--- src/rtl/maquina_preparo.sv ---
// Drink-preparation sequencer: runs a timed per-drink recipe on a rising-edge "chosen" trigger.
// Outputs decode combinationally from the registered state and the latched drink code.
module maquina_preparo #(
  parameter logic [15:0] T_AQUECE  = 16'd500,
  parameter logic [15:0] T_PO      = 16'd200,
  parameter logic [15:0] T_CHA     = 16'd300,
  parameter logic [15:0] T_AGUA    = 16'd400,
  parameter logic [15:0] T_LEITE   = 16'd250,
  parameter logic [15:0] T_ESPUMA  = 16'd150,
  parameter logic [15:0] T_ENTREGA = 16'd100
) (
  input  logic       CLK,
  input  logic       RST_N,
  input  logic [1:0] SAIDA,
  input  logic [3:0] BEBIDA,
  input  logic       COPO,
  output logic       AQUECEDOR,
  output logic       V_PO,
  output logic       V_CHA,
  output logic       V_AGUA,
  output logic       V_LEITE,
  output logic       V_ESPUMA,
  output logic       OCUPADO,
  output logic       PRONTO,
  output logic       ERRO,
  output logic [3:0] FASE
);

  typedef enum logic [3:0] {
    OCIOSO    = 4'd0,
    AQUECE    = 4'd1,
    BASE      = 4'd2,
    AGUA      = 4'd3,
    LEITE     = 4'd4,
    ESPUMA    = 4'd5,
    ENTREGA   = 4'd6,
    CONCLUIDO = 4'd7,
    FALHA     = 4'd8
  } state_t;

  state_t      state, state_nxt;
  logic [15:0] cnt;
  logic [3:0]  drink;
  logic [3:0]  drink_nxt;
  logic [1:0]  saida_prev;
  logic        trig;
  logic        drink_ok;
  logic        in_phase_nxt;

  function automatic state_t next_phase(input state_t s, input logic [3:0] d);
    case (s)
      AQUECE:  next_phase = BASE;
      BASE:    next_phase = AGUA;
      AGUA:    next_phase = (d == 4'd2 || d == 4'd4) ? LEITE : ENTREGA;
      LEITE:   next_phase = (d == 4'd4) ? ESPUMA : ENTREGA;
      ESPUMA:  next_phase = ENTREGA;
      ENTREGA: next_phase = CONCLUIDO;
      default: next_phase = OCIOSO;
    endcase
  endfunction

  function automatic logic [15:0] phase_len(input state_t s, input logic [3:0] d);
    case (s)
      AQUECE:  phase_len = T_AQUECE;
      BASE:    phase_len = (d == 4'd3) ? T_CHA : T_PO;
      AGUA:    phase_len = T_AGUA;
      LEITE:   phase_len = T_LEITE;
      ESPUMA:  phase_len = T_ESPUMA;
      ENTREGA: phase_len = T_ENTREGA;
      default: phase_len = 16'd1;
    endcase
  endfunction

  assign trig     = (SAIDA == 2'b11) && (saida_prev != 2'b11) && (state == OCIOSO);
  assign drink_ok = (BEBIDA >= 4'd1) && (BEBIDA <= 4'd4);
  assign drink_nxt = trig ? BEBIDA : drink;
  assign in_phase_nxt = (state_nxt >= AQUECE) && (state_nxt <= ENTREGA);

  always_ff @(posedge CLK or negedge RST_N) begin
    if (!RST_N) begin
      state <= OCIOSO;
    end else begin
      state <= state_nxt;
    end
  end

  // Cup loss is tested before phase completion so it wins in the same cycle.
  always_comb begin
    state_nxt = state;
    case (state)
      OCIOSO: begin
        if (trig) begin
          state_nxt = (drink_ok && COPO) ? AQUECE : FALHA;
        end
      end
      AQUECE, BASE, AGUA, LEITE, ESPUMA, ENTREGA: begin
        if (!COPO) begin
          state_nxt = FALHA;
        end else if (cnt == 16'd0) begin
          state_nxt = next_phase(state, drink);
        end
      end
      CONCLUIDO, FALHA: begin
        if (!COPO) begin
          state_nxt = OCIOSO;
        end
      end
      default: state_nxt = OCIOSO;
    endcase
  end

  always_ff @(posedge CLK or negedge RST_N) begin
    if (!RST_N) begin
      cnt        <= 16'd0;
      drink      <= 4'd0;
      saida_prev <= 2'b00;
    end else begin
      saida_prev <= SAIDA;
      drink      <= drink_nxt;
      if (state_nxt != state && in_phase_nxt) begin
        cnt <= phase_len(state_nxt, drink_nxt) - 16'd1;
      end else if (cnt != 16'd0) begin
        cnt <= cnt - 16'd1;
      end
    end
  end

  always_comb begin
    AQUECEDOR = 1'b0;
    V_PO      = 1'b0;
    V_CHA     = 1'b0;
    V_AGUA    = 1'b0;
    V_LEITE   = 1'b0;
    V_ESPUMA  = 1'b0;
    OCUPADO   = 1'b0;
    PRONTO    = 1'b0;
    ERRO      = 1'b0;
    FASE      = state;
    case (state)
      AQUECE: begin
        AQUECEDOR = 1'b1;
        OCUPADO   = 1'b1;
      end
      BASE: begin
        V_PO    = (drink != 4'd3);
        V_CHA   = (drink == 4'd3);
        OCUPADO = 1'b1;
      end
      AGUA: begin
        AQUECEDOR = 1'b1;
        V_AGUA    = 1'b1;
        OCUPADO   = 1'b1;
      end
      LEITE: begin
        V_LEITE = 1'b1;
        OCUPADO = 1'b1;
      end
      ESPUMA: begin
        V_ESPUMA = 1'b1;
        OCUPADO  = 1'b1;
      end
      ENTREGA:   OCUPADO = 1'b1;
      CONCLUIDO: PRONTO  = 1'b1;
      FALHA:     ERRO    = 1'b1;
      default:   FASE    = state;
    endcase
  end

endmodule

--- config.mk ---
export PLATFORM = asap7
export DESIGN_NAME = maquina_preparo
export DESIGN_NICKNAME = d
export VERILOG_FILES = /design/src/rtl/maquina_preparo.sv
export SDC_FILE = /design/constraint.sdc
export NUM_CORES = 1
export LEC_CHECK = 0
export ABC_AREA = 1
export BUFFER_PORTS_ARGS = -buffer_cell BUFx2_ASAP7_75t_R
export CORE_MARGIN = 1
export CORE_UTILIZATION = 35
export CORNER = BC
export CTS_BUF_LIST = BUFx4_ASAP7_75t_R
export DETAILED_ROUTE_END_ITERATION = 8
export GPL_TIMING_DRIVEN = 0
export PLACE_DENSITY = 0.58
export SLEW_MARGIN = 20
export SYNTH_ARGS = -nofsm -noshare
export SYNTH_HDL_FRONTEND = slang
export SYNTH_SLANG_ARGS = --single-unit
--- constraint.sdc ---
# times in ps, capacitances in fF
create_clock -name CLK -period 495 [get_ports CLK]
set_clock_uncertainty 20 [all_clocks]
set_input_delay 99 -clock CLK [delete_from_list [all_inputs] [get_ports CLK]]
set_output_delay 99 -clock CLK [all_outputs]
set_load 1 [all_outputs]
==> impl_metrics.tcl, run 1 <==
set metrics [dict create \
    cts_tree "built" \
    cts_num_sinks 26 \
    post-route-period-util 0.8760 \
    ys_seq_elements 26 \
    num_vias 2745 \
    worstMarginPinSlew_ps 97.73 \
    ctsLongestPathBuffers 2 \
    yosys_most_used_dff "DFFASRHQNx1" \
    slowest_stage "DFFASRHQNx1" \
    pwr-share-comb 0.604 \
    rr_startpoint "cnt[4]" \
    maxSlewViolCount 0 \
    path_class "flop to flop" \
    hpwl_um 632.9 \
    initial_utilization 0.3578 \
    grt_pass1_vias 2663 \
    outcome "finished, final reports clean" \
    portBuffers 20 \
    fin_total_pwr_uw 441.6 \
    hold_end "cnt[1]" \
    syn_to_final_growth_pct 12.95 \
    post_cts_resized 0 \
    power_density_nw_per_um2 9754 \
    drive_gt1_frac 0.1821 \
    final-hold-violation-count 0 \
    cts_htree_levels 1 \
    hp-class "flop to flop" \
    grt_max_degree 27 \
    wl_per_cell_um 1.624 \
    synth_cell_types 29 \
    num_antenna_cells 0 \
    power_frac_clock 0.093 \
    die_y_um 12.70 \
    drtPass1Iterations 3 \
    placed_cell_area_um2 44.91 \
    cap_violations 0 \
    min_period_ps 433.6 \
    p_sw_frac 0.5025 \
    clk_latency_ps 43 \
    ys_seq_area_frac 0.2459 \
    boundaryPins 22 \
    path_clk_slew_ps 24 \
    yosys_warnings 1 \
    rrSetupSlack_ps 61 \
    worstPathCellList "NAND2x1 -> NOR2x1 -> NAND2x1 -> NOR2x1 -> NAND2x1 -> NOR2x1 -> OAI21x1 -> OAI21x1 -> OAI21x1 -> OAI21x1 -> BUFx6f -> NAND2x1 -> OAI21x1 -> NAND2x1 -> NOR2x1 -> AO21x1 -> AOI21x1" \
    ff2ff_path_depth 17 \
    hp-start "cnt[1]" \
    grt_overflow 0 \
    syn_inst 341 \
    max_freq_ghz 2.306 \
    seqPwrFrac 0.303 \
    coreArea_um2 112.0 \
    r2r-end "cnt[8]" \
    worst_path_largest_cell_delay_ps 53 \
    p_int_uw 219.7 \
    dieArea_um2 161.3 \
    async_reset_ff_frac 1.000 \
    crit_arrival_ps 445 \
    postCtsHoldBufs 0 \
    synth.avg_cell_area_um2 0.1175 \
    rsz0062_at_grt "false" \
    gp_congestion 0.5164 \
    slew_headroom 0.6946 \
    hold_depth 1 \
    p_sw_uw 221.9 \
    path_depth 17 \
    die_w_um 12.70 \
    path_max_fanout 10 \
    nets 400 \
    synth_area_um2 40.08 \
    post-place-ws_ps 32.55 \
    via_per_inst 5.865 \
    final_area_um2 45.27 \
    cts_setup_buffers 0 \
    root_buffer "BUFx4" \
    fin_ws_ps 61.37 \
    hold_ws_ps 23.99 \
    grt_pass1_wl_um 1257 \
    ant_nets 0 \
    cp_top_family "simple AND/OR/NAND/NOR gates" \
    routed_wl_um 760 \
    worstPathRequired_ps 507 \
    drt_iter0_markers 50 \
    fp-row-count 39 \
    drcViolationCount 0 \
    path_buf_inv 1 \
    critPathCaptureType "flop" \
    tns_ps 0 \
    setup_violations 0 \
    ir_worst_vdd_mv 2.082 \
    cp-start-kind "flop" \
    numCtsBuffers 3 \
    total_leakage_power_uw 0.02507 \
    grt_usage 0.05889 \
]
-- state kept, by name (all words and copies together) (netlist names) --
register,count
FASE,4
cnt,16
drink,4
saida_prev,2
-- final cells by class --
| cell class | instances | area, µm² |
|---|---|---|
| buffer | 7 | 0.8019 |
| clock buffer | 3 | 0.3062 |
| clock inverter | 1 | 0.05832 |
| fill | 608 | 66.75 |
| inverter | 56 | 2.610 |
| multi-input combinational | 251 | 26.77 |
| sequential | 26 | 9.856 |
| tap | 78 | 2.274 |
| tie | 26 | 1.137 |
| timing repair buffer | 20 | 1.458 |
-- layout by cell type (no fill, tap or decap), types with 2 or more instances in the layout --
| master | netlist | layout |
|---|---|---|
| AND2x2 | 8 | 8 |
| INVx2 | 6 | 7 |
| DFFASRHQNx1 | 26 | 26 |
| BUFx4 | 0 | 3 |
| AO21x1 | 6 | 6 |
| OR2x2 | 2 | 2 |
| NOR2x2 | 6 | 6 |
| NOR2x1 | 50 | 50 |
| AOI21x1 | 22 | 22 |
| OA21x2 | 6 | 6 |
| BUFx2 | 1 | 21 |
| BUFx3 | 2 | 2 |
| BUFx6f | 3 | 3 |
| NAND2x2 | 6 | 6 |
| AND3x1 | 6 | 6 |
| NAND2x1 | 71 | 71 |
| NOR3x1 | 8 | 8 |
| XOR2x2 | 2 | 2 |
| TIEHIx1 | 1 | 26 |
| INVx1 | 48 | 48 |
| NAND3x1 | 16 | 16 |
| OAI21x1 | 37 | 37 |
-- power by group through the flow --
| stage | registers, µW | clock network (µW) | logic (µW) |
|---|---|---|---|
| after global routing | 136 | 44.1 | 280 |
| after detailed placement | 137 | 0 | 267 |
| after CTS | 134 | 42.3 | 268 |
| final | 134 | 41.0 | 267 |
| after floorplan | 133 | 0 | 244 |
| after global placement | 136 | 0 | 266 |
-- synthesized netlist by cell type, types with 2 or more instances --
library cell  instances  area, µm²
BUFx3                 2     0.1750
AND3x1                6     0.5249
NAND3x1              16      2.566
NOR2x2                6     0.8748
NAND2x2               6     0.8748
NAND2x1              71      6.211
INVx1                48      2.100
AOI21x1              22      2.566
NOR3x1                8      1.283
OA21x2                6     0.6124
OR2x2                 2     0.1750
BUFx6f                3     0.4374
NOR2x1               50      4.374
DFFASRHQNx1          26      9.856
AO21x1                6     0.5249
INVx2                 6     0.3499
XOR2x2                2     0.3208
AND2x2                8     0.6998
OAI21x1              37      4.316
-- layer usage --
metal	routed length (µm)	GRT usage	part of all wire	up-vias
M3	388	0.1278	0.51	79
M5	6	0.006556	0.0079	0
M1	-	-	-	1135
M4	39	0.01147	0.051	8
M7	0	0	0	-
M6	0	0	0	0
M2	325	0.1375	0.43	1523
-- cell families after synthesis --
family                 share of synthesized area
other                                   0.001091
AND/OR/NAND/NOR                           0.4485
buffers and inverters                    0.08512
XOR/XNOR                                 0.01237
AO/OA/AOI/OAI                             0.2070
flip-flops                                0.2459
-- metrics by stage --
stage	instances	utilization
floorplan	366	-
global placement	464	0.4009
detailed placement	464	0.4009
CTS	468	0.4041
global route	468	0.4041
finish	468	0.4041
-- worst max path at each step --
stage / start / end
after floorplan: COPO / cnt[8]
after global placement: COPO / cnt[8]
after detailed placement: COPO / cnt[8]
after CTS: cnt[4] / cnt[8]
after global routing: cnt[4] / cnt[8]
final: cnt[4] / cnt[8]
No activity file was read; power rests on OpenSTA's default activity.
==> inputs of run 2 (changes only) <==
BUFFER_PORTS_ARGS = -buffer_cell BUFx4_ASAP7_75t_R   (was -buffer_cell BUFx2_ASAP7_75t_R)
TNS_END_PERCENT = 100   (was unset)
==> impl_metrics.tcl, run 2 (same netlist as run 1, synthesis figures left out) <==
set metrics [dict create \
    outcome "finished, final reports clean" \
    nets 400 \
    regMostFlops "cnt" \
    die_w_um 12.70 \
    critPathCaptureType "flop" \
    drtPass1Iterations 3 \
    min_period_ps 430.3 \
    cts_setup_buffers 0 \
    post_cts_resized 0 \
    grt_max_degree 27 \
    clk_latency_ps 42 \
    numCtsBuffers 3 \
    largest_register_ffs 16 \
    cts_num_sinks 26 \
    hold_ws_ps 23.69 \
    num_vias 2808 \
    coreArea_um2 112.0 \
    cap_violations 0 \
    hp-class "flop to flop" \
    multi_input_area_um2 26.77 \
    seqPwrFrac 0.302 \
    ctsLongestPathBuffers 2 \
    rsz0062_at_grt "false" \
    final-hold-violation-count 0 \
    cts_htree_levels 1 \
    drcViolationCount 0 \
    drive_gt1_frac 0.1821 \
    use_m2 0.1459 \
    busiest_layer "M2" \
    pwr-share-comb 0.603 \
    rrSetupSlack_ps 65 \
    ir_worst_vdd_mv 2.964 \
    setup_violations 0 \
    maxSlewViolCount 0 \
    placed_cell_area_um2 45.49 \
    power_frac_clock 0.095 \
    cp-start-kind "flop" \
    hpwl_um 634 \
    p_sw_uw 223.1 \
    worstPathCellList "NAND2x1 -> NOR2x1 -> NAND2x1 -> NOR2x1 -> NAND2x1 -> NOR2x1 -> OAI21x1 -> OAI21x1 -> OAI21x1 -> OAI21x1 -> BUFx6f -> NAND2x1 -> OAI21x1 -> NOR2x2 -> NAND3x2 -> NOR2x2 -> XNOR2x1" \
    cts_tree "built" \
    post-route-period-util 0.8694 \
    root_buffer "BUFx4" \
    power_density_nw_per_um2 9687 \
    dieArea_um2 161.3 \
    routed_wl_um 777 \
    crit_arrival_ps 439 \
    fp-row-count 39 \
    slew_headroom 0.7525 \
    drt_iter0_markers 37 \
    boundaryPins 22 \
    grt_usage 0.06016 \
    crit_path_frequent_cell "OAI21x1" \
    use_m3 0.1250 \
    path_max_fanout 10 \
    num_antenna_cells 0 \
    grt_pass1_vias 2622 \
    wl_per_cell_um 1.660 \
    ant_nets 0 \
    fillCellCount 624 \
    grt_pass1_wl_um 1272 \
    path_class "flop to flop" \
    syn_to_final_growth_pct 14.41 \
    path_clk_slew_ps 23 \
    slowest_stage "DFFASRHQNx1" \
    most-common-layout-cells "NAND2x1, NOR2x1, INVx1, OAI21x1" \
    ff_latch_area_um2 9.856 \
    die_y_um 12.70 \
    p_sw_frac 0.5022 \
    worst_path_largest_cell_delay_ps 52 \
    grt_overflow 0 \
    postCtsHoldBufs 0 \
    gp_congestion 0.5342 \
    grtUsagem4 0.01074 \
    final_area_um2 45.85 \
    worstMarginPinSlew_ps 79.19 \
    total_leakage_power_uw 0.02577 \
    via_per_inst 6.000 \
    max_freq_ghz 2.324 \
    p_int_uw 221.1 \
    final_common_cell "NAND2x1" \
    tns_ps 0 \
    portBuffers 20 \
    worstPathRequired_ps 504 \
    initial_utilization 0.3578 \
]
==> run 2: cell types whose count changed in the layout (fill, tap and decap cells not counted) <==
cell,before,now
BUFx2,21,1
BUFx4,3,23
==> run 2: final cells by class <==
cell class              instances  area share
repair buffers                 20     0.04452
plain buffers                   7     0.01749
clock buffers                   3    0.006677
inverters                      56     0.05692
clock inverters                 1    0.001272
well taps                      78     0.04960
tie cells                      26     0.02480
multi-input cells             251      0.5838
flip-flops and latches         26      0.2149
==> run 2: worst paths after layout <==
path | from | endpoint | cells after the start
setup / recovery | cnt[4] | cnt[13] | 17
hold / removal | cnt[1] | cnt[1] | 1
setup reg to reg | cnt[4] | cnt[13] | 17
hold reg to reg | cnt[1] | cnt[1] | 1
max in group asynchronous | RST_N | cnt[0] | 1
min in group asynchronous | RST_N | FASE[1] | 1
==> run 2: stage by stage <==
step                  util  power (µW)  std cells  setup WS [ps]
floorplan                -       377.4        366          65.86
global placement    0.4061       403.3        464          35.19
detailed placement  0.4061       405.2        464          34.17
CTS                 0.4093       447.1        468          65.67
global route        0.4093       462.8        468          46.38
finish              0.4093       444.2        468          64.66
==> run 2: worst max-delay path: cells and delay by family, from the launching register on <==
family,cells,cell delay (ps)
buf+inv,1,29
flops,1,52
simple gates,10,167
xor+xnor,1,17
compound gates,5,121
==> run 2: metal layers <==
| layer | part of all wire | vias up | wire length, µm |
|---|---|---|---|
| M7 | 0 | - | 0 |
| M6 | 0 | 0 | 0 |
| M5 | 0.0090 | 0 | 7 |
| M4 | 0.042 | 10 | 33 |
| M3 | 0.51 | 75 | 398 |
| M2 | 0.44 | 1589 | 338 |
| M1 | - | 1134 | - |
==> run 2: power groups by stage <==
stage	Clock, µW	Combinational (µW)	Sequential, µW
final	42.2	268	134
after floorplan	0	244	133
after global routing	45.2	282	136
after global placement	0	267	136
after CTS	43.1	270	134
after detailed placement	0	269	136
==> inputs of run 3 (changes only) <==
CELL_PAD_IN_SITES_DETAIL_PLACEMENT = 1   (was unset)
CELL_PAD_IN_SITES_GLOBAL_PLACEMENT = 1   (was unset)
PLACE_DENSITY = 0.69   (was 0.58)
==> impl_metrics.tcl, run 3 (same netlist as run 1, synthesis figures left out) <==
set metrics [dict create \
    fp-row-count 39 \
    worstPathRequired_ps 506 \
    final_common_cell "NAND2x1" \
    regMostFlops "cnt" \
    grt_pass1_wl_um 1353 \
    post-place-ws_ps 31.72 \
    total_leakage_power_uw 0.02574 \
    cap_violations 0 \
    crit_arrival_ps 440 \
    coreArea_um2 112.0 \
    hold_end "cnt[1]" \
    worstMarginPinSlew_ps 80.20 \
    tns_ps 0 \
    hp-start "cnt[1]" \
    initial_utilization 0.3578 \
    path_buf_inv 1 \
    cts_htree_levels 1 \
    cts_setup_buffers 0 \
    most-common-layout-cells "NAND2x1, NOR2x1, INVx1, OAI21x1" \
    ant_nets 0 \
    drive_gt1_frac 0.1799 \
    max_freq_ghz 2.331 \
    hp-class "flop to flop" \
    grt_pass1_vias 2779 \
    path_class "flop to flop" \
    cts_num_sinks 26 \
    fin_total_pwr_uw 443.5 \
    cp_top_family "simple AND/OR/NAND/NOR gates" \
    slowest_stage "DFFASRHQNx1" \
    post-route-period-util 0.8667 \
    post_cts_resized 0 \
    syn_to_final_growth_pct 14.26 \
    m4_length_um 44 \
    slew_headroom 0.7494 \
    final_cells 467 \
    r2r-end "cnt[8]" \
    critPathCaptureType "flop" \
    grt_overflow 0 \
    root_buffer "BUFx4" \
    hpwl_um 690.1 \
    drcViolationCount 0 \
    num_antenna_cells 0 \
    worst_path_largest_cell_delay_ps 52 \
    m2Wirelength_um 357 \
    die_w_um 12.70 \
    fin_ws_ps 65.99 \
    rsz0062_at_grt "false" \
    path_clk_slew_ps 21 \
    path_depth 17 \
    numCtsBuffers 3 \
    nets 400 \
    drtPass1Iterations 3 \
    gp_congestion 0.5159 \
    min_period_ps 429.0 \
    maxSlewViolCount 0 \
    postCtsHoldBufs 0 \
    ff2ff_path_depth 17 \
    num_vias 2777 \
    dieArea_um2 161.3 \
    setup_violations 0 \
    outcome "finished, final reports clean" \
    ctsLongestPathBuffers 2 \
    cts_tree "built" \
    path_max_fanout 10 \
    fillCellCount 740 \
    hold_depth 1 \
    portBuffers 20 \
    routed_wl_um 829 \
    wl_per_cell_um 1.775 \
    power_density_nw_per_um2 9685 \
    top_layer "M5" \
    boundaryPins 22 \
    worstPathCellList "NAND2x1 -> NOR2x1 -> NAND2x1 -> NOR2x1 -> NAND2x1 -> NOR2x1 -> OAI21x1 -> OAI21x1 -> OAI21x1 -> OAI21x1 -> BUFx6f -> NAND2x1 -> OAI21x1 -> NAND2x1 -> NOR2x1 -> AO21x1 -> AOI21x1" \
    rrSetupSlack_ps 66 \
    drt_iter0_markers 30 \
    grt_max_degree 27 \
    multi_input_area_um2 26.77 \
    final-hold-violation-count 0 \
    clk_latency_ps 42 \
    route.m3.wl_um 419 \
    via_per_inst 5.946 \
    dp_cells 464 \
    rr_startpoint "cnt[4]" \
    grt_usage 0.06388 \
    fin_util 0.4088 \
    largest_register_ffs 16 \
    ff_latch_area_um2 9.856 \
    cp-start-kind "flop" \
    die_y_um 12.70 \
    ir_worst_vdd_mv 1.951 \
]
-- run 3: cell count changes in the layout (fill, tap and decap cells not counted) --
cell and delta:
INVx2 -1
-- run 3: worst max path at each step --
stage / end / from / slack, ps
finish: cnt[8] / cnt[4] / 66
global route: cnt[8] / cnt[7] / 45
CTS: cnt[8] / cnt[7] / 66
detailed placement: cnt[8] / COPO / 32
global placement: cnt[8] / COPO / 34
floorplan: cnt[8] / COPO / 66
-- run 3: layout make-up --
cell class                      instances  area share
Tie cell                               26     0.02483
Buffer                                  7     0.01751
Tap cell                               78     0.04967
Clock buffer                            3    0.006686
Timing Repair Buffer                   20     0.04457
Multi-Input combinational cell        251      0.5845
Inverter                               56     0.05699
Sequential cell                        26      0.2152
-- run 3: per-layer routing --
metal / global-route usage / vias to the layer above
M1: - / 1134
M2: 0.1543 / 1554
M3: 0.1347 / 81
M4: 0.01050 / 8
M5: 0.008573 / 0
M6: 0 / 0
M7: 0 / -
-- run 3: per-stage QoR --
stage | hold slack, ps | instance area (µm²)
2_1_floorplan | 20.90 | 41.17
3_3_place_gp | 22.29 | 45.49
3_5_place_dp | 23.10 | 45.49
4_1_cts | 23.34 | 45.80
5_1_grt | 24.80 | 45.80
6_report | 23.29 | 45.80
-- run 3: worst register-to-register path: cells and delay by family, from the launching register on --
family                 cells  stage delay [ps]
and+or+nand+nor            9              168
AOI/OAI and AO/OA          7              147
DFF                        1               52
buffers and inverters      1               31
-- run 3: power by group --
part / internal (µW) / switching [µW] / total [µW]
sequential: 108 / 26.2 / 134
clock: 14.8 / 25.2 / 40.0
combinational: 97.7 / 172 / 269
total: 220 / 223 / 444
